<file path="src/rtl/puf_race_ctrl_pkg.sv">
// Shared definitions for the ring-oscillator race PUF controller.
// Holds the controller state encoding, the LFSR feedback mask and the
// substitute seed used when the challenge is all-zero, plus the LFSR
// step helper so every user advances the sequence identically.
package puf_race_ctrl_pkg;

  typedef enum logic [2:0] {
    ST_IDLE,
    ST_SEED,
    ST_CLEAR,
    ST_RACE,
    ST_RECORD,
    ST_DONE
  } state_e;

  // Galois right-shift feedback mask for x^8 + x^6 + x^5 + x^4 + 1.
  localparam logic [7:0] LFSR_POLY = 8'hB8;

  // An all-zero LFSR would lock up, so a zero challenge seeds with this.
  localparam logic [7:0] ZERO_SEED = 8'hA5;

  function automatic logic [7:0] lfsr_step(input logic [7:0] s);
    return {1'b0, s[7:1]} ^ (s[0] ? LFSR_POLY : 8'h00);
  endfunction

endpackage

</file>
<file path="src/rtl/puf_race_counter.sv">
// One race lane: brings an asynchronous ring-oscillator output into the
// clk domain, detects its rising edges and counts them up to a threshold.
// Ports:
//   clk, rst      clock and asynchronous active-low reset
//   ro_i          raw ring-oscillator output (asynchronous)
//   clr_i         zero the counter
//   en_i          count detected edges while high
//   thresh_i      saturation / win threshold
//   reached_o     counter has reached the threshold
module race_counter #(
  parameter int CTR_W = 16
) (
  input  logic             clk,
  input  logic             rst,
  input  logic             ro_i,
  input  logic             clr_i,
  input  logic             en_i,
  input  logic [CTR_W-1:0] thresh_i,
  output logic             reached_o
);

  logic             sync1_q, sync2_q, prev_q;
  logic [CTR_W-1:0] cnt_q, cnt_d;
  logic             rise;

  // prev_q trails the synchronized level by one cycle for edge detection.
  assign rise = sync2_q & ~prev_q;

  always_comb begin
    cnt_d = cnt_q;
    if (clr_i) begin
      cnt_d = '0;
    end else if (en_i && rise && (cnt_q < thresh_i)) begin
      cnt_d = cnt_q + 1'b1;
    end
  end

  always_ff @(posedge clk or negedge rst) begin
    if (!rst) begin
      sync1_q <= 1'b0;
      sync2_q <= 1'b0;
      prev_q  <= 1'b0;
      cnt_q   <= '0;
    end else begin
      sync1_q <= ro_i;
      sync2_q <= sync1_q;
      prev_q  <= sync2_q;
      cnt_q   <= cnt_d;
    end
  end

  // A zero threshold reads as reached straight after the clear.
  assign reached_o = (cnt_q >= thresh_i);

endmodule

</file>
<file path="src/rtl/puf_race_ctrl.sv">
// Ring-oscillator race PUF controller. For each challenge it walks an
// 8-bit LFSR through RESP_BITS rounds; each round picks two ROs, races
// their edge counts to a threshold and records the winner as one bit.
// Ports:
//   clk, rst            clock and asynchronous active-low reset
//   start, challenge,   start a challenge (IDLE only); seed and threshold
//   thresh              are latched when start is accepted
//   ro_a_in, ro_b_in    asynchronous RO outputs from the external mux
//   sel_a, sel_b        RO indices for the external mux
//   ro_en               RO enable, high only while racing
//   busy, done, tmo_err status; done is a single-cycle pulse
//   response, tie_cnt   assembled response and saturating tie count
module puf_race_ctrl
  import puf_race_ctrl_pkg::*;
#(
  parameter int CTR_W     = 16,
  parameter int RESP_BITS = 8,
  parameter int TMO_W     = 20
) (
  input  logic                 clk,
  input  logic                 rst,
  input  logic                 start,
  input  logic [7:0]           challenge,
  input  logic [CTR_W-1:0]     thresh,
  input  logic                 ro_a_in,
  input  logic                 ro_b_in,
  output logic [2:0]           sel_a,
  output logic [2:0]           sel_b,
  output logic                 ro_en,
  output logic                 busy,
  output logic                 done,
  output logic                 tmo_err,
  output logic [RESP_BITS-1:0] response,
  output logic [3:0]           tie_cnt
);

  localparam int KW = (RESP_BITS > 1) ? $clog2(RESP_BITS) : 1;
  // The counter turns all-ones on the edge that leaves this value, so a
  // timed-out race lasts 2^TMO_W-1 cycles.
  localparam logic [TMO_W-1:0] TMO_LAST = {{(TMO_W-1){1'b1}}, 1'b0};

  state_e                 state_q;
  logic [CTR_W-1:0]       thresh_q;
  logic [7:0]             chal_q;
  logic [7:0]             lfsr_q;
  logic [KW-1:0]          k_q;
  logic [TMO_W-1:0]       tmo_q;
  logic [2:0]             sel_a_q, sel_b_q;
  logic                   ro_en_q, busy_q, done_q, tmo_err_q, bit_q;
  logic [RESP_BITS-1:0]   resp_q;
  logic [3:0]             tie_q;
  logic                   a_reached, b_reached, tmo_hit, race_end;
  logic                   lane_clr, lane_en;

  assign lane_clr = (state_q == ST_CLEAR);
  assign lane_en  = (state_q == ST_RACE);

  race_counter #(.CTR_W(CTR_W)) u_lane_a (
    .clk       (clk),
    .rst       (rst),
    .ro_i      (ro_a_in),
    .clr_i     (lane_clr),
    .en_i      (lane_en),
    .thresh_i  (thresh_q),
    .reached_o (a_reached)
  );

  race_counter #(.CTR_W(CTR_W)) u_lane_b (
    .clk       (clk),
    .rst       (rst),
    .ro_i      (ro_b_in),
    .clr_i     (lane_clr),
    .en_i      (lane_en),
    .thresh_i  (thresh_q),
    .reached_o (b_reached)
  );

  assign tmo_hit  = (tmo_q == TMO_LAST);
  assign race_end = a_reached | b_reached | tmo_hit;

  always_ff @(posedge clk or negedge rst) begin
    if (!rst) begin
      state_q   <= ST_IDLE;
      thresh_q  <= '0;
      chal_q    <= '0;
      lfsr_q    <= '0;
      k_q       <= '0;
      tmo_q     <= '0;
      sel_a_q   <= '0;
      sel_b_q   <= '0;
      ro_en_q   <= 1'b0;
      busy_q    <= 1'b0;
      done_q    <= 1'b0;
      tmo_err_q <= 1'b0;
      bit_q     <= 1'b0;
      resp_q    <= '0;
      tie_q     <= '0;
    end else begin
      case (state_q)
        ST_IDLE: begin
          if (start) begin
            chal_q    <= challenge;
            thresh_q  <= thresh;
            resp_q    <= '0;
            tie_q     <= '0;
            tmo_err_q <= 1'b0;
            k_q       <= '0;
            busy_q    <= 1'b1;
            state_q   <= ST_SEED;
          end
        end
        ST_SEED: begin
          lfsr_q  <= (chal_q == 8'h00) ? ZERO_SEED : chal_q;
          state_q <= ST_CLEAR;
        end
        ST_CLEAR: begin
          // Never race an RO against itself.
          sel_a_q <= lfsr_q[2:0];
          sel_b_q <= (lfsr_q[5:3] == lfsr_q[2:0]) ? (lfsr_q[2:0] ^ 3'b001)
                                                  : lfsr_q[5:3];
          tmo_q   <= '0;
          ro_en_q <= 1'b1;
          state_q <= ST_RACE;
        end
        ST_RACE: begin
          tmo_q <= tmo_q + 1'b1;
          if (a_reached && b_reached) begin
            bit_q <= 1'b0;
            if (tie_q != 4'hF) tie_q <= tie_q + 4'd1;
          end else if (a_reached) begin
            bit_q <= 1'b1;
          end else if (b_reached) begin
            bit_q <= 1'b0;
          end else if (tmo_hit) begin
            bit_q     <= 1'b0;
            tmo_err_q <= 1'b1;
          end
          if (race_end) begin
            ro_en_q <= 1'b0;
            state_q <= ST_RECORD;
          end
        end
        ST_RECORD: begin
          resp_q[k_q] <= bit_q;
          lfsr_q      <= lfsr_step(lfsr_q);
          if (k_q == KW'(RESP_BITS - 1)) begin
            done_q  <= 1'b1;
            state_q <= ST_DONE;
          end else begin
            k_q     <= k_q + 1'b1;
            state_q <= ST_CLEAR;
          end
        end
        ST_DONE: begin
          done_q  <= 1'b0;
          busy_q  <= 1'b0;
          state_q <= ST_IDLE;
        end
        default: begin
          state_q <= ST_IDLE;
        end
      endcase
    end
  end

  assign sel_a    = sel_a_q;
  assign sel_b    = sel_b_q;
  assign ro_en    = ro_en_q;
  assign busy     = busy_q;
  assign done     = done_q;
  assign tmo_err  = tmo_err_q;
  assign response = resp_q;
  assign tie_cnt  = tie_q;

endmodule

</file>
<file path="config.mk">
export PLATFORM = asap7
export DESIGN_NAME = puf_race_ctrl
export DESIGN_NICKNAME = d
export VERILOG_FILES = /design/src/rtl/puf_race_ctrl_pkg.sv /design/src/rtl/puf_race_counter.sv /design/src/rtl/puf_race_ctrl.sv
export SDC_FILE = /design/constraint.sdc
export NUM_CORES = 1
export LEC_CHECK = 0
export ABC_AREA = 1
export BUFFER_PORTS_ARGS = -buffer_cell BUFx2_ASAP7_75t_R
export CORE_MARGIN = 2.5
export CORE_UTILIZATION = 25
export CORNER = TC
export CTS_BUF_LIST = BUFx8_ASAP7_75t_R
export DETAILED_ROUTE_END_ITERATION = 16
export SYNTH_ARGS = -nofsm -noshare
export SYNTH_HDL_FRONTEND = slang
export SYNTH_SLANG_ARGS = --single-unit
</file>
<file path="constraint.sdc">
# times in ps, capacitances in fF
create_clock -name clk -period 310 [get_ports clk]
set_clock_uncertainty 15 [all_clocks]
set_input_delay 15.5 -clock clk [delete_from_list [all_inputs] [get_ports clk]]
set_output_delay 15.5 -clock clk [all_outputs]
set_load 0.5 [all_outputs]
</file>
<file path="asap7_excerpts/config.mk">
# From asap7/config.mk (excerpt)
# The design's config.mk overrides what is set with ?=.
export DONT_USE_CELLS          = *x1p*_ASAP7* *xp*_ASAP7*
export DONT_USE_CELLS          += SDF* ICG*
export IO_PLACER_H             ?= M4
export IO_PLACER_V             ?= M5
export MIN_ROUTING_LAYER       ?= M2
export MIN_CLK_ROUTING_LAYER   ?= M4
export MAX_ROUTING_LAYER       ?= M7
</file>
<file path="asap7_excerpts/tech.lef">
# From asap7/lef/asap7_tech_1x_201209.lef (excerpt)
LAYER M2
  TYPE ROUTING ;
  DIRECTION HORIZONTAL ;
  WIDTH 0.018 ;
  PITCH 0.045 0.036 ;
END M2
LAYER M3
  TYPE ROUTING ;
  DIRECTION VERTICAL ;
  PITCH 0.036 ;
  WIDTH 0.018 ;
END M3
LAYER M4
  TYPE ROUTING ;
  DIRECTION HORIZONTAL ;
  PITCH 0.048 ;
  WIDTH 0.024 ;
END M4
LAYER M5
  TYPE ROUTING ;
  DIRECTION VERTICAL ;
  PITCH 0.048 ;
  WIDTH 0.024 ;
END M5
LAYER M6
  TYPE ROUTING ;
  DIRECTION HORIZONTAL ;
  PITCH 0.064 ;
  WIDTH 0.032 ;
END M6
LAYER M7
  TYPE ROUTING ;
  DIRECTION VERTICAL ;
  PITCH 0.064 ;
  WIDTH 0.032 ;
  TYPE ROUTING ;
  DIRECTION VERTICAL ;
END M7
# From asap7/lef/asap7sc7p5t_28_R_1x_220121a.lef (excerpt)
SITE asap7sc7p5t
  CLASS CORE ;
  SIZE 0.054 BY 0.270 ;
END asap7sc7p5t
</file>
<file path="asap7_excerpts/setRC.tcl">
# From asap7/setRC.tcl (excerpt)
# kohm/um and fF/um, for estimates until the routed wires are extracted.
set_layer_rc -layer M2 -resistance 4.62311E-02 -capacitance 1.84542E-01
set_layer_rc -layer M3 -resistance 3.63251E-02 -capacitance 1.53955E-01
set_layer_rc -layer M4 -resistance 2.03083E-02 -capacitance 1.89434E-01
set_layer_rc -layer M5 -resistance 1.93005E-02 -capacitance 1.71593E-01
set_layer_rc -layer M6 -resistance 1.18619E-02 -capacitance 1.76146E-01
set_layer_rc -layer M7 -resistance 1.25311E-02 -capacitance 1.47030E-01
set_wire_rc -signal -resistance 3.23151E-02 -capacitance 1.73323E-01
set_wire_rc -clock -resistance 5.13971E-02 -capacitance 1.44549E-01
</file>
<file path="asap7_excerpts/cells.lib">
/* Parts of the Liberty data used for synthesis and timing (excerpt, values as in the source). It
   holds, for a selection of cell families, the type with the most instances after synthesis of run
   1. It also covers part of the worst setup path after synthesis of run 1. Some of that path's arcs
   have their delay table, with only the index points near the path's slews and loads. Further
   tables are examples, with their first few index points only. Units and nominal conditions, the
   same in each file, are given once. Everything else is left out. */
/* asap7/lib/NLDM/asap7sc7p5t_AO_RVT_TT_nldm_211120.lib.gz */
library (asap7sc7p5t_AO_RVT_TT_nldm_211120) {
  delay_model : table_lookup;
  capacitive_load_unit (1,ff);
  leakage_power_unit : "1pW";
  time_unit : "1ps";
  voltage_unit : "1V";
  nom_temperature : 25;
  nom_voltage : 0.7;
  operating_conditions (PVT_0P7V_25C) {
    process : 1;
    temperature : 25;
    voltage : 0.7;
  }
  lu_table_template (delay_template_7x7_x1) {
    variable_1 : input_net_transition;
    variable_2 : total_output_net_capacitance;
  }
  cell (AOI21x1_ASAP7_75t_R) {
    area : 0.11664;
    pin (Y) {
      direction : output;
      function : "(!A1 * !B) + (!A2 * !B)";
      max_capacitance : 23.04;
      timing () {
        related_pin : "A1";
        timing_sense : negative_unate;
        timing_type : combinational;
        cell_fall (delay_template_7x7_x1) {
          index_1 ("10, 20, 40");
          index_2 ("0.72, 1.44, 2.88");
          values ( \
            "9.59464, 11.6793, 15.8575", \
            "12.3065, 14.8763, 19.2206", \
            "15.9235, 19.3821, 25.0564" \
          );
        }
      }
    }
    pin (A1) {
      direction : input;
      capacitance : 1.11252;
      rise_capacitance : 1.09883;
      fall_capacitance : 1.11252;
    }
    pin (A2) {
      direction : input;
      capacitance : 0.963289;
      rise_capacitance : 0.963289;
      fall_capacitance : 0.962465;
    }
    pin (B) {
      direction : input;
      capacitance : 1.13437;
      rise_capacitance : 1.13437;
      fall_capacitance : 1.1324;
    }
  }
}
/* asap7/lib/NLDM/asap7sc7p5t_INVBUF_RVT_TT_nldm_220122.lib.gz */
library (asap7sc7p5t_INVBUF_RVT_TT_nldm_211120) {
  lu_table_template (delay_template_7x7_x1) {
    variable_1 : input_net_transition;
    variable_2 : total_output_net_capacitance;
  }
  cell (BUFx6f_ASAP7_75t_R) {
    area : 0.1458;
    pin (Y) {
      direction : output;
      function : "A";
      max_capacitance : 184.32;
      timing () {
        related_pin : "A";
        timing_sense : positive_unate;
        timing_type : combinational;
        cell_rise (delay_template_7x7_x1) {
          index_1 ("80, 160");
          index_2 ("2.88, 5.76, 11.52, 23.04");
          values ( \
            "31.5073, 34.1041, 38.4662, 46.4557", \
            "40.4254, 43.3018, 47.886, 55.9021" \
          );
        }
      }
    }
    pin (A) {
      direction : input;
      capacitance : 1.20287;
      rise_capacitance : 1.20169;
      fall_capacitance : 1.20287;
    }
  }
  cell (INVx1_ASAP7_75t_R) {
    area : 0.04374;
    leakage_power () {
      value : 51.1588;
    }
    pin (Y) {
      direction : output;
      function : "!A";
      max_capacitance : 46.08;
    }
    pin (A) {
      direction : input;
      capacitance : 0.619928;
      rise_capacitance : 0.619928;
      fall_capacitance : 0.619647;
    }
  }
  cell (INVx2_ASAP7_75t_R) {
    area : 0.05832;
    pin (Y) {
      direction : output;
      function : "!A";
      max_capacitance : 92.16;
      timing () {
        related_pin : "A";
        timing_sense : negative_unate;
        timing_type : combinational;
        cell_fall (delay_template_7x7_x1) {
          index_1 ("20, 40, 80, 160");
          index_2 ("1.44, 2.88, 5.76, 11.52");
          values ( \
            "9.59509, 12.9774, 18.1067, 27.4291", \
            "12.5998, 17.2747, 24.2315, 34.7631", \
            "16.4394, 22.9061, 32.6405, 46.77", \
            "21.1929, 30.1373, 43.4081, 62.7872" \
          );
        }
      }
    }
    pin (A) {
      direction : input;
      capacitance : 1.19281;
      rise_capacitance : 1.19281;
      fall_capacitance : 1.19161;
    }
  }
}
/* asap7/lib/NLDM/asap7sc7p5t_OA_RVT_TT_nldm_211120.lib.gz */
library (asap7sc7p5t_OA_RVT_TT_nldm_211120) {
  lu_table_template (delay_template_7x7_x1) {
    variable_1 : input_net_transition;
    variable_2 : total_output_net_capacitance;
  }
  cell (OAI21x1_ASAP7_75t_R) {
    area : 0.11664;
    pin (Y) {
      direction : output;
      function : "(!A1 * !A2) + (!B)";
      max_capacitance : 46.08;
      timing () {
        related_pin : "A2";
        timing_sense : negative_unate;
        timing_type : combinational;
        cell_rise (delay_template_7x7_x1) {
          index_1 ("10, 20, 40, 80");
          index_2 ("5.76, 11.52, 23.04");
          values ( \
            "31.3675, 53.6559, 98.1501", \
            "34.0502, 56.3046, 100.952", \
            "39.3948, 61.8334, 106.403", \
            "49.1045, 72.5953, 117.166" \
          );
        }
      }
    }
    pin (A1) {
      direction : input;
      capacitance : 1.1124;
      rise_capacitance : 1.1124;
      fall_capacitance : 1.09705;
    }
    pin (A2) {
      direction : input;
      capacitance : 0.952497;
      rise_capacitance : 0.952497;
      fall_capacitance : 0.952422;
    }
    pin (B) {
      direction : input;
      capacitance : 1.25069;
      rise_capacitance : 1.24855;
      fall_capacitance : 1.25069;
    }
  }
}
/* asap7/lib/NLDM/asap7sc7p5t_SEQ_RVT_TT_nldm_220123.lib */
library (asap7sc7p5t_SEQ_RVT_TT_nldm_220123) {
  lu_table_template (delay_template_7x7) {
    variable_1 : input_net_transition;
    variable_2 : total_output_net_capacitance;
  }
  power_lut_template (passive_power_template_7x1) {
    variable_1 : input_transition_time;
  }
  cell (DFFASRHQNx1_ASAP7_75t_R) {
    area : 0.37908;
    leakage_power () {
      value : 288.555;
    }
    pin (QN) {
      direction : output;
      function : "IQN";
      max_capacitance : 46.08;
      timing () {
        related_pin : "CLK";
        timing_sense : non_unate;
        timing_type : rising_edge;
        cell_rise (delay_template_7x7) {
          index_1 ("5, 10, 20");
          index_2 ("2.88, 5.76, 11.52, 23.04");
          values ( \
            "65.0016, 79.1087, 103.387, 149.391", \
            "66.7304, 80.8384, 105.117, 151.12", \
            "70.0939, 84.197, 108.496, 154.343" \
          );
        }
      }
    }
    pin (CLK) {
      direction : input;
      capacitance : 0.462899;
      rise_capacitance : 0.462899;
      fall_capacitance : 0.461096;
      internal_power () {
        when : "(!D * !RESETN * !SETN * !QN)";
        rise_power (passive_power_template_7x1) {
          index_1 ("5, 10, 20");
          values ( \
            "0.267014, 0.264108, 0.259228" \
          );
        }
      }
    }
    pin (D) {
      direction : input;
      capacitance : 0.561679;
      rise_capacitance : 0.561679;
      fall_capacitance : 0.558755;
    }
    pin (RESETN) {
      direction : input;
      capacitance : 0.73979;
      rise_capacitance : 0.73979;
      fall_capacitance : 0.737324;
    }
    pin (SETN) {
      direction : input;
      capacitance : 1.07945;
      rise_capacitance : 1.07724;
      fall_capacitance : 1.07945;
    }
    ff (IQN,IQNN) {
      clear : "!SETN";
      clocked_on : "CLK";
      next_state : "!D";
      preset : "!RESETN";
    }
  }
}
/* asap7/lib/NLDM/asap7sc7p5t_SIMPLE_RVT_TT_nldm_211120.lib.gz */
library (asap7sc7p5t_SIMPLE_RVT_TT_nldm_211120) {
  lu_table_template (delay_template_7x7_x1) {
    variable_1 : input_net_transition;
    variable_2 : total_output_net_capacitance;
  }
  cell (NAND2x1_ASAP7_75t_R) {
    area : 0.08748;
    leakage_power () {
      value : 91.2355;
    }
    pin (Y) {
      direction : output;
      function : "(!A) + (!B)";
      max_capacitance : 46.08;
      timing () {
        related_pin : "B";
        timing_sense : negative_unate;
        timing_type : combinational;
        cell_rise (delay_template_7x7_x1) {
          index_1 ("10, 20, 40");
          index_2 ("0.72, 1.44");
          values ( \
            "10.162, 13.1686", \
            "13.3084, 16.7799", \
            "17.7759, 22.5123" \
          );
        }
      }
    }
    pin (A) {
      direction : input;
      capacitance : 0.990183;
      rise_capacitance : 0.990183;
      fall_capacitance : 0.953971;
    }
    pin (B) {
      direction : input;
      capacitance : 0.990331;
      rise_capacitance : 0.988843;
      fall_capacitance : 0.990331;
    }
  }
  cell (NOR2x1_ASAP7_75t_R) {
    area : 0.08748;
    leakage_power () {
      value : 82.0628;
    }
    pin (Y) {
      direction : output;
      function : "(!A * !B)";
      max_capacitance : 46.08;
    }
    pin (A) {
      direction : input;
      capacitance : 1.00136;
      rise_capacitance : 0.963743;
      fall_capacitance : 1.00136;
    }
    pin (B) {
      direction : input;
      capacitance : 1.01718;
      rise_capacitance : 1.01718;
      fall_capacitance : 1.01471;
    }
  }
}
</file>
* Use of the excerpt's cells after synthesis of run 1
** Cells by type
- INVx1 :: count 136, area of all instances 5.949 um^2
- DFFASRHQNx1 :: count 119, area of all instances 45.111 um^2
- NOR2x1 :: count 114, area of all instances 9.973 um^2
- NAND2x1 :: count 102, area of all instances 8.923 um^2
- OAI21x1 :: count 70, area of all instances 8.165 um^2
- AOI21x1 :: count 44, area of all instances 5.132 um^2
- BUFx6f :: count 9, area of all instances 1.312 um^2
- INVx2 :: count 9, area of all instances 0.525 um^2
- other types (30) :: count 292, area of all instances 32.411 um^2
- all cells :: count 895, area of all instances 117.500 um^2

* Slew, load and delay along the worst setup path after synthesis of run 1
Ideal clock, no wire load.
** Launch
- Path type :: reg-to-reg
- Clock arrival at the launching flip-flop :: 0.0 ps
** Arc by arc
- DFFASRHQNx1 :: pins CLK -> QN, edges rise -> rise, input transition 0.0 ps, fanout 6, load 5.77 fF, arc delay 77.4 ps
- INVx2 :: pins A -> Y, edges rise -> fall, input transition 63.4 ps, fanout 5, load 4.94 fF, arc delay 26.7 ps
- NAND2x1 :: pins B -> Y, edges fall -> rise, input transition 30.2 ps, fanout 1, load 1.10 fF, arc delay 17.8 ps
- AOI21x1 :: pins A1 -> Y, edges rise -> fall, input transition 19.1 ps, fanout 1, load 1.13 fF, arc delay 13.5 ps
- AOI21x1 :: pins B -> Y, edges fall -> rise, input transition 15.2 ps, fanout 2, load 2.35 fF, arc delay 19.9 ps
- OAI21x1 :: pins B -> Y, edges rise -> fall, input transition 28.5 ps, fanout 2, load 2.18 fF, arc delay 19.4 ps
- INVx2 :: pins A -> Y, edges fall -> rise, input transition 22.9 ps, fanout 1, load 0.95 fF, arc delay 10.3 ps
- OAI21x1 :: pins A2 -> Y, edges rise -> fall, input transition 10.8 ps, fanout 2, load 1.95 fF, arc delay 12.9 ps
- OAI21x1 :: pins A2 -> Y, edges fall -> rise, input transition 22.8 ps, fanout 9, load 9.11 fF, arc delay 47.8 ps
- BUFx6f :: pins A -> Y, edges rise -> rise, input transition 84.9 ps, fanout 10, load 10.61 fF, arc delay 38.4 ps
- NAND2x2 :: pins B -> Y, edges rise -> fall, input transition 21.8 ps, fanout 1, load 1.25 fF, arc delay 10.2 ps
- OAI21x1 :: pins B -> Y, edges fall -> rise, input transition 11.5 ps, fanout 1, load 0.56 fF, arc delay 7.6 ps
** End of the path
- Arrival :: 301.9 ps
- Data required time :: 267.4 ps
- Path slack :: -34.5 ps

==> metrics.csv, run 1 <==
metric,value,unit
cp_cell_sequence,BUFx3 -> XOR2x2 -> NOR2x2 -> AOI21x1 -> NOR2x1 -> NOR2x1 -> NAND2x2 -> NOR2x2 -> BUFx6f -> AOI21x1 -> NOR2x2,
ir_drop,4645,uV
diodes,0,
grt_pass1_vias,8457,
ys_ff_latch,119,
final_util,0.3388,
firstDrtPassIters,4,
area_growth,32.85,%
fmax,3067,MHz
grt_overflow,0,
cts_max_level,4,
clock_latency,65,ps
drt-initial-drc-count,180,
fin_nets,1321,
yosysWarnings,1,
cp-start-kind,flip-flop,
worst-setup-path-type,flip-flop to flip-flop,
drv_cap,0,
dpl-instance-area,142.3,sq um
hold_path.class,input pin to async pin,
multi_input_area,63.29,sq um
clock_tree.root_cell,BUFx8,
finalCriticalPeriod,326.1,ps
p_leak,131.6,nW
routed_wl,2.686,mm
rows,79,
port_buffers,50,
viasPerCell,6.072,
yosysSeqAreaShare,0.3839,
required,339,ps
grt_max_degree,63,
cts_tree,built,
clock_path_buffers,2,
post_drt_wl_per_cell,1.836,um
powerDensity,14860,nW/um^2
ys_types,38,
dieArea,711.8,sq um
start_util,0.2550,
fill_cells,2114,
cp_max_fo,7,
setup_violations,41,
cts_inserted_buffers,17,
drt.antenna.violating_nets,0,
crit_arrival,355,ps
final.setup.tns,-441.9,ps
cts_sinks,119,
whs,2.458,ps
drive_gt1_frac,0.3410,
tightestPinTransition,136.7,ps
period_share,1.052,
status,finished with violations,
fp.coreArea,460.7,sq um
die_y,26.68,um
path_common_cell,NOR2x2,
maxSlewHeadroom,0.5727,
drt-m2-wl,1.081,mm
syn_avg_cell_area,0.1313,sq um
report.final.slew_viol_count,0,
fin_total_pwr,2.319,mW
wl_m4,224,um
critPathTopFamily,simple AND/OR/NAND/NOR gates,
slowest_delay,64,ps
path_clk_slew,20,ps
hold_viol_final,0,
rsz0062_at_grt,yes,
ios,51,
num_vias,8884,
worst_setup_path_end_kind,flip-flop,
mappedNetlistArea,117.5,sq um
grt_pass1_wl,4.275,mm
design_area,156.1,sq um
drc,0,
seqCellArea,45.11,sq um
critPathBufInv,2,
syn_inst,895,
die_x,26.68,um
fin_ws,-16.07,ps
violations,negative setup slack,
hpwl,2.054,mm
place_congestion,0.5360,
wl_m3,1.343,mm
critical_path.slowest_cell,DFFASRHQNx1,
globalRouteTotalUtil,0.04629,
[cells in the final DEF (no fill, tap or decap), types with 3 or more instances in the layout]
master / netlist / final
AO221x1: 3 / 3
BUFx6f: 9 / 28
AO22x1: 5 / 5
INVx2: 9 / 18
AND4x1: 6 / 6
NOR3x1: 4 / 4
NOR2x1: 114 / 110
OA21x2: 8 / 8
NAND3x1: 4 / 4
XNOR2x1: 3 / 3
NAND2x2: 9 / 17
AND2x2: 21 / 21
CKINVDCx6p67: 0 / 3
INVx6: 0 / 4
TIEHIx1: 1 / 119
BUFx8: 0 / 17
XOR2x1: 5 / 5
XOR2x2: 21 / 21
OAI22x1: 3 / 3
AO32x1: 10 / 10
NOR2x2: 6 / 10
BUFx3: 5 / 140
BUFx2: 16 / 124
OAI21x1: 70 / 70
INVx1: 136 / 127
OR4x1: 5 / 5
AO21x1: 65 / 65
AOI21x1: 44 / 44
OR3x1: 12 / 12
NAND2x1: 102 / 94
AND3x1: 49 / 48
CKINVDCx5p33: 0 / 3
DFFASRHQNx1: 119 / 119
XNOR2x2: 22 / 22
[where the power goes]
part | switching (mW) | internal, mW | total, mW
logic | 0.686 | 0.602 | 1.29
registers | 0.0941 | 0.482 | 0.577
clock network | 0.235 | 0.219 | 0.454
total | 1.02 | 1.30 | 2.32
[flip-flops by register name (all words and copies together) (netlist names), 4 cells and up]
register and cells:
chal_q 8, u_lane_b.cnt_q 16, u_lane_a.cnt_q 16, response 8
lfsr_q 8, tie_cnt 4, tmo_q 20, thresh_q 16
[cells in the mapped netlist, drive strengths merged]
master	number	area share
INV	145	0.055
NOR2	120	0.092
DFFASRHQN	119	0.38
NAND2	111	0.087
OAI21	70	0.069
AO21	65	0.048
AND3	49	0.036
AOI21	44	0.044
BUF	32	0.028
XOR2	26	0.036
XNOR2	25	0.034
AND2	21	0.016
OR3	12	0.0089
AO32	10	0.0099
OA21	8	0.0069
AND4	6	0.0052
AO22	5	0.0056
NAND3	5	0.0079
OR4	5	0.0043
NOR3	4	0.0055
AO221	3	0.0037
OAI22	3	0.0037
AOI22	2	0.0025
AND5	1	0.00099
AOI211	1	0.0015
MAJ	1	0.0011
OA211	1	0.00099
TIEHI	1	0.00037
[per-layer routing]
layer  track usage  share of wire  vias to the layer above
M7               0              0                        -
M6               0              0                        0
M5        0.007243          0.013                        0
M4         0.01644          0.083                       36
M3         0.09590           0.50                      326
M2          0.1045           0.40                     4993
M1               -              -                     3529
[worst register-to-register path, stage by stage, from the launching register on]
cell and delay, ps:
DFFASRHQNx1 64, BUFx3 28, XOR2x2 36, NOR2x2 13, AOI21x1 22, NOR2x1 20
NOR2x1 19, NAND2x2 18, NOR2x2 20, BUFx6f 25, AOI21x1 16, NOR2x2 11
[timing repair]
item,4_1_cts,5_1_grt
hold endpoints to repair,50,0
setup buffers,8,9
endpoints found under the setup margin,42,42
pin swaps,26,18
hold buffers,75,0
resized for setup,12,4
[final timing paths]
path / from / end / slack, ps / cells past startpoint
max: thresh_q[10]$_DFFE_PN0P_ / u_lane_b.cnt_q[11]$_DFFE_PN0P_ / -16 / 11
min: rst / tmo_q[18]$_DFFE_PN0P_ / 2 / 5
max reg2reg: thresh_q[10]$_DFFE_PN0P_ / u_lane_b.cnt_q[11]$_DFFE_PN0P_ / -16 / 11
min reg2reg: u_lane_b.sync1_q$_DFF_PN0_ / u_lane_b.sync2_q$_DFF_PN0_ / 31 / 1
max in group asynchronous: rst / sel_b[2]$_DFFE_PN0P_ / 223 / 5
min in group clk: ro_b_in / u_lane_b.sync1_q$_DFF_PN0_ / 3 / 5
[kinds of logic (layout without fill, tap and decap cells)]
group	after synthesis	after routing	share of synthesized area
buffers and inverters	177	469	0.08314
AND/OR/NAND/NOR	334	334	0.2644
XOR/XNOR	51	51	0.07060
other	1	119	0.0003723
flip-flops	119	119	0.3839
AO/OA/AOI/OAI	212	212	0.1964
adder cells (fa/ha/maj)	1	1	0.001117
[metrics by stage]
stage	setup WS [ps]	cells
2_1_floorplan	-34.45	1013
3_3_place_gp	-26.75	1339
3_5_place_dp	-26.67	1339
4_1_cts	-20.21	1454
5_1_grt	-29.97	1463
6_report	-16.07	1463
[final cells by class]
class	instances	area share
Timing Repair Buffer	292	0.1625
Clock buffer	17	0.01905
Inverter	145	0.04231
Multi-Input combinational cell	598	0.4055
Clock inverter	15	0.01877
Tap cell	158	0.02952
Sequential cell	119	0.2890
Tie cell	119	0.03335
Power figures use the tool's default switching activity.
==> run 2: changes to the inputs <==
- CTS_BUF_LIST: BUFx8_ASAP7_75t_R -> unset
- SKIP_CTS_REPAIR_TIMING: unset -> 1
==> run 2 against run 1 <==
Against the previous run: the run still ends with negative setup slack unresolved; sequential power about the same; cell area up 2.5%; combinational power about the same; die area unchanged; sequential cell count unchanged; hold slack worse by 1.7 ps; critical path depth unchanged; sequential share of layout area down 0.70 points; power up 9.8%; critical path type unchanged; critical endpoint unchanged; largest power group unchanged.
==> metrics.csv, run 2 (same netlist as run 1, synthesis figures left out) <==
metric,value,unit,change
area_growth,36.15,%,
final_cells,1488,,+1.7%
placed_cells,1339,,unchanged
r2r_start,thresh_q[10]$_DFFE_PN0P_,,
design_area,160.0,sq um,+2.5%
layout_common_cells,"149 x BUFx2, 143 x BUFx3, 126 x INVx1",,
place_congestion,0.5360,,unchanged
p_leak,137.7,nW,+4.6%
routed_wl,2.754,mm,+2.5%
hold_path.class,input pin to async pin,,
grt_pass1_wl,4.173,mm,-2.4%
hold_viol_final,0,,unchanged
r2r_cells,11,,unchanged
cts_max_level,4,,unchanged
finalCriticalPeriod,333.0,ps,+6.937 ps
grt_overflow,0,,unchanged
clock_latency,80,ps,+15 ps
fp.coreArea,460.7,sq um,unchanged
diodes,0,,unchanged
worst-setup-path-type,flip-flop to flip-flop,,
powerDensity,15910,nW/um^2,+7.1%
wl_m4,238,um,+6.3%
cts_sinks,119,,unchanged
power_switching,1.059,mW,+4.3%
fmax,3003,MHz,-2.1%
switching_share,0.4159,,-0.02187
clock_tree.root_cell,BUFx8,,
die_x,26.68,um,unchanged
globalRouteTotalUtil,0.04580,,-0.0004858
fin_ws,-23.01,ps,-6.937 ps
worst_setup_path_end_kind,flip-flop,,
post_drt_wl_per_cell,1.851,um,+0.81%
die_y,26.68,um,unchanged
cp-start-kind,flip-flop,,
dieArea,711.8,sq um,unchanged
largest_reg_flops,20,,unchanged
rsz0062_at_grt,yes,,
layout.cells.most_common,BUFx2,,
top_register,tmo_q,,
ios,51,,unchanged
port_buffers,50,,unchanged
rows,79,,unchanged
period_share,1.074,,+0.02238
grt_max_degree,63,,unchanged
drc,0,,unchanged
top_layer_used,M5,,
fin_nets,1346,,+1.9%
seq_power_share,0.227,,-0.022
hpwl,2.054,mm,unchanged
setup_violations,42,,+2.4%
clkPwrFrac,0.264,,+0.068
dpl-instance-area,142.3,sq um,unchanged
crit_arrival,374,ps,+19 ps
fin_total_pwr,2.546,mW,+9.8%
path_clk_slew,13,ps,-7 ps
tightestPinTransition,130.7,ps,-5.993 ps
worst_r2r_endpoint,u_lane_b.cnt_q[11]$_DFFE_PN0P_,,
setup.reg_to_reg.worst_slack,-23,ps,-7 ps
clock_path_buffers,2,,unchanged
drt.antenna.violating_nets,0,,unchanged
maxSlewHeadroom,0.5915,,+0.01873
drt-initial-drc-count,160,,-11%
violations,negative setup slack,,
num_vias,9048,,+1.8%
cts_tree,built,,
viasPerCell,6.081,,+0.13%
cp_max_fo,7,,unchanged
ir_drop,6297,uV,+36%
cts_inserted_buffers,17,,unchanged
start_util,0.2550,,unchanged
final_util,0.3472,,+0.008418
post-place-ws,-26.67,ps,unchanged
drt-m2-wl,1.109,mm,+2.6%
report.final.slew_viol_count,0,,unchanged
grt_pass1_vias,8066,,-4.6%
power_frac_comb,0.509,,-0.046
required,351,ps,+12 ps
drive_gt1_frac,0.3526,,+0.01164
drv_cap,0,,unchanged
p_int,1.487,mW,+14%
wl_m3,1.351,mm,+0.60%
status,finished with violations,,
firstDrtPassIters,4,,unchanged
[run 2: cell count changes in the layout (fill, tap and decap cells not counted), sizes merged]
cell,previous run,this run
BUF,309,334
[run 2: final cells by class]
class	count	area [sq um]
tie cells	119	5.205
inverters	145	6.619
repair buffers	317	27.02
fillers	2092	300.8
clock buffers	17	5.307
well taps	158	4.607
clock inverters	15	2.931
flip-flops and latches	119	45.11
multi-input cells	598	63.18
[run 2: power by group through the flow]
stage | clock [mW] | sequential, mW | combinational [mW]
after floorplan | 0 | 0.585 | 0.908
after global placement | 0 | 0.587 | 1.20
after detailed placement | 0 | 0.587 | 1.21
after CTS | 0.677 | 0.581 | 1.21
after global routing | 0.697 | 0.586 | 1.36
final | 0.673 | 0.578 | 1.29
[run 2: how the worst max path moves through the flow]
stage | from | to | slack, ps | depth (start not counted)
floorplan | u_lane_a.cnt_q[7]$_DFFE_PN0P_ | u_lane_a.cnt_q[9]$_DFFE_PN0P_ | -34 | 11
global placement | thresh_q[10]$_DFFE_PN0P_ | state_q[0]$_DFFE_PN0P_ | -27 | 10
detailed placement | thresh_q[10]$_DFFE_PN0P_ | state_q[1]$_DFFE_PN0P_ | -27 | 10
CTS | thresh_q[10]$_DFFE_PN0P_ | u_lane_b.cnt_q[11]$_DFFE_PN0P_ | -31 | 11
global route | u_lane_a.cnt_q[11]$_DFFE_PN0P_ | u_lane_a.cnt_q[2]$_DFFE_PN0P_ | -33 | 12
finish | thresh_q[10]$_DFFE_PN0P_ | u_lane_b.cnt_q[11]$_DFFE_PN0P_ | -23 | 11
[run 2: routing by layer]
| metal | track usage | vias to the layer above |
|---|---|---|
| M7 | 0 | - |
| M6 | 0 | 0 |
| M5 | 0.008803 | 0 |
| M4 | 0.01872 | 54 |
| M3 | 0.09255 | 328 |
| M2 | 0.1025 | 5089 |
| M1 | - | 3577 |
[run 2: per-stage QoR]
stage	hold WS [ps]	setup TNS [ps]
final	0.7667	-655.6
after global routing	4.026	-1134
after CTS	-79.71	-884.2
after detailed placement	6.128	-744.8
after global placement	6.093	-691.6
after floorplan	-20.66	-424.6
[run 2: critical path: stages (launching register included)]
cell and delay (ps):
DFFASRHQNx1 63, BUFx3 28, XOR2x2 37, NOR2x2 12
NAND3x1 23, NOR2x1 19, NAND2x1 19, NAND2x2 18
NOR2x2 20, BUFx6f 25, AOI21x1 17, NOR2x2 11
==> run 3: changes to the inputs <==
- BUFFER_PORTS_ARGS: -buffer_cell BUFx2_ASAP7_75t_R -> -buffer_cell BUFx4_ASAP7_75t_R
- SLEW_MARGIN: unset -> 15
==> run 3 against run 2 <==
Against the previous run: the flow finishes with violations (negative hold slack, negative setup slack); first-iteration DRC count shrank 24%; clock power down 3%; via count fell by 0.30%; worst setup slack improved by 0.083 ps; maximum frequency barely moved; sequential power increased by 0.7%; core utilization rose by 0.11 points; non-clock buffer count decreased by 5; largest cell class unchanged.
==> metrics.csv, run 3 (same netlist as run 1, synthesis figures left out) <==
metric,value,unit,change
start_util,0.2550,,unchanged
drive_gt1_frac,0.3517,,-0.0009335
worst_setup_path_end_kind,flip-flop,,
grt_overflow,0,,unchanged
die_x,26.68,um,unchanged
worstSetupStartpoint,thresh_q[6]$_DFFE_PN0P_,,
grt_pass1_wl,4.157,mm,-0.38%
hold_path.class,input pin to async pin,,
final_util,0.3483,,+0.001076
post-place-ws,-23.26,ps,+3.409 ps
cp-start-kind,flip-flop,,
ir_drop,7896,uV,+25%
report.final.slew_viol_count,0,,unchanged
area_growth,36.57,%,
cts_max_level,4,,unchanged
drt-initial-drc-count,121,,-24%
violations,"negative hold slack, negative setup slack",,
cts_tree,built,,
port_buffers,50,,unchanged
cp_max_fo,5,,-2
grt_pass1_vias,7959,,-1.3%
drc,0,,unchanged
status,finished with violations,,
hold_viol_final,3,,+3
fmax,3004,MHz,about the same
largest_reg_flops,20,,unchanged
clock_latency,79,ps,about the same
globalRouteTotalUtil,0.04546,,-0.0003451
fp.coreArea,460.7,sq um,unchanged
clock_tree.root_cell,BUFx8,,
r2r_start,thresh_q[6]$_DFFE_PN0P_,,
wl_m3,1.326,mm,-1.9%
ios,51,,unchanged
top_register,tmo_q,,
fin_nets,1341,,-0.37%
worst_r2r_endpoint,u_lane_b.cnt_q[11]$_DFFE_PN0P_,,
layout_common_cells,"140 x BUFx3, 128 x INVx1, 119 x DFFASRHQNx1, 119 x TIEHIx1, 110 x NOR2x1",,
drt.antenna.violating_nets,0,,unchanged
post_drt_wl_per_cell,1.813,um,-2.0%
fin_total_pwr,2.577,mW,+1.2%
worst-setup-path-type,flip-flop to flip-flop,,
place_congestion,0.5535,,+3.3%
hpwl,2.038,mm,-0.75%
rows,79,,unchanged
path_clk_slew,13,ps,about the same
design_area,160.5,sq um,+0.31%
crit_path_end,u_lane_b.cnt_q[11]$_DFFE_PN0P_,,
diodes,0,,unchanged
cts_sinks,119,,unchanged
r2r_cells,12,,+1
num_vias,9021,,-0.30%
wl_m4,230,um,-3.4%
layout.cells.most_common,BUFx3,,
drv_cap,0,,unchanged
crit_arrival,374,ps,about the same
period_share,1.074,,about the same
setup.reg_to_reg.worst_slack,-23,ps,about the same
die_y,26.68,um,unchanged
fill_cells,2191,,+4.7%
final.setup.tns,-597.2,ps,+58.36 ps
powerDensity,16060,nW/um^2,+0.91%
required,351,ps,about the same
clock_path_buffers,2,,unchanged
firstDrtPassIters,4,,unchanged
final_cells,1483,,-0.34%
setup_violations,41,,-2.4%
finalCriticalPeriod,332.9,ps,-0.08300 ps
dieArea,711.8,sq um,unchanged
grt_max_degree,47,,-25%
dpl-instance-area,144.2,sq um,+1.3%
whs,-0.3499,ps,-1.117 ps
maxSlewHeadroom,0.5562,,-0.03524
cts_inserted_buffers,17,,unchanged
drt-m2-wl,1.095,mm,-1.3%
routed_wl,2.689,mm,-2.4%
viasPerCell,6.083,,about the same
fin_ws,-22.93,ps,+0.08300 ps
p_leak,141.1,nW,+2.5%
tightestPinTransition,142.0,ps,+11.28 ps
placed_cells,1344,,+0.37%
rsz0062_at_grt,yes,,
[run 3: changes by cell type in the layout (fill, tap and decap cells not counted), moves of 3 or more]
cell / delta
BUFx6f: +5
BUFx3: -3
BUFx2: -55
CKINVDCx6p67: -3
BUFx4: +50
[run 3: area by class of cell]
class | count | area (sq um) | area share
tie cells | 119 | 5.205 | 0.03244
inverters | 145 | 6.590 | 0.04107
clock buffers | 20 | 5.657 | 0.03525
clock inverters | 12 | 1.356 | 0.008450
flip-flops and latches | 119 | 45.11 | 0.2811
multi-input cells | 598 | 63.51 | 0.3958
repair buffers | 312 | 28.43 | 0.1772
well taps | 158 | 4.607 | 0.02871
[run 3: per-layer routing]
layer	track usage	part of all wire
M7	0	0
M6	0	0
M5	0.007410	0.014
M4	0.01704	0.086
M3	0.08892	0.49
M2	0.1079	0.41
[run 3: worst min path at each step]
stage | from | end | depth (start not counted)
6_report | rst | u_lane_a.cnt_q[0]$_DFFE_PN0P_ | 5
5_1_grt | challenge[5] | chal_q[5]$_DFFE_PN0P_ | 5
4_1_cts | ro_a_in | u_lane_a.sync1_q$_DFF_PN0_ | 1
3_5_place_dp | ro_a_in | u_lane_a.sync1_q$_DFF_PN0_ | 1
3_3_place_gp | ro_a_in | u_lane_a.sync1_q$_DFF_PN0_ | 1
2_1_floorplan | rst | bit_q$_DFFE_PN0P_ | 0
[run 3: power breakdown]
| part | switching (mW) | internal [mW] | leakage (nW) |
|---|---|---|---|
| clock | 0.250 | 0.404 | 10.3 |
| combinational | 0.697 | 0.643 | 112 |
| sequential | 0.0977 | 0.485 | 18.4 |
[run 3: critical path: stages, from the launching register on]
cell and delay [ps]:
DFFASRHQNx1 73, BUFx6f 30, BUFx6f 17, XNOR2x2 28, NAND2x1 10, OAI21x1 15, AOI21x1 13, NOR2x1 18
NOR2x2 17, NAND2x2 24, BUFx6f 25, OAI21x1 13, NOR2x2 13
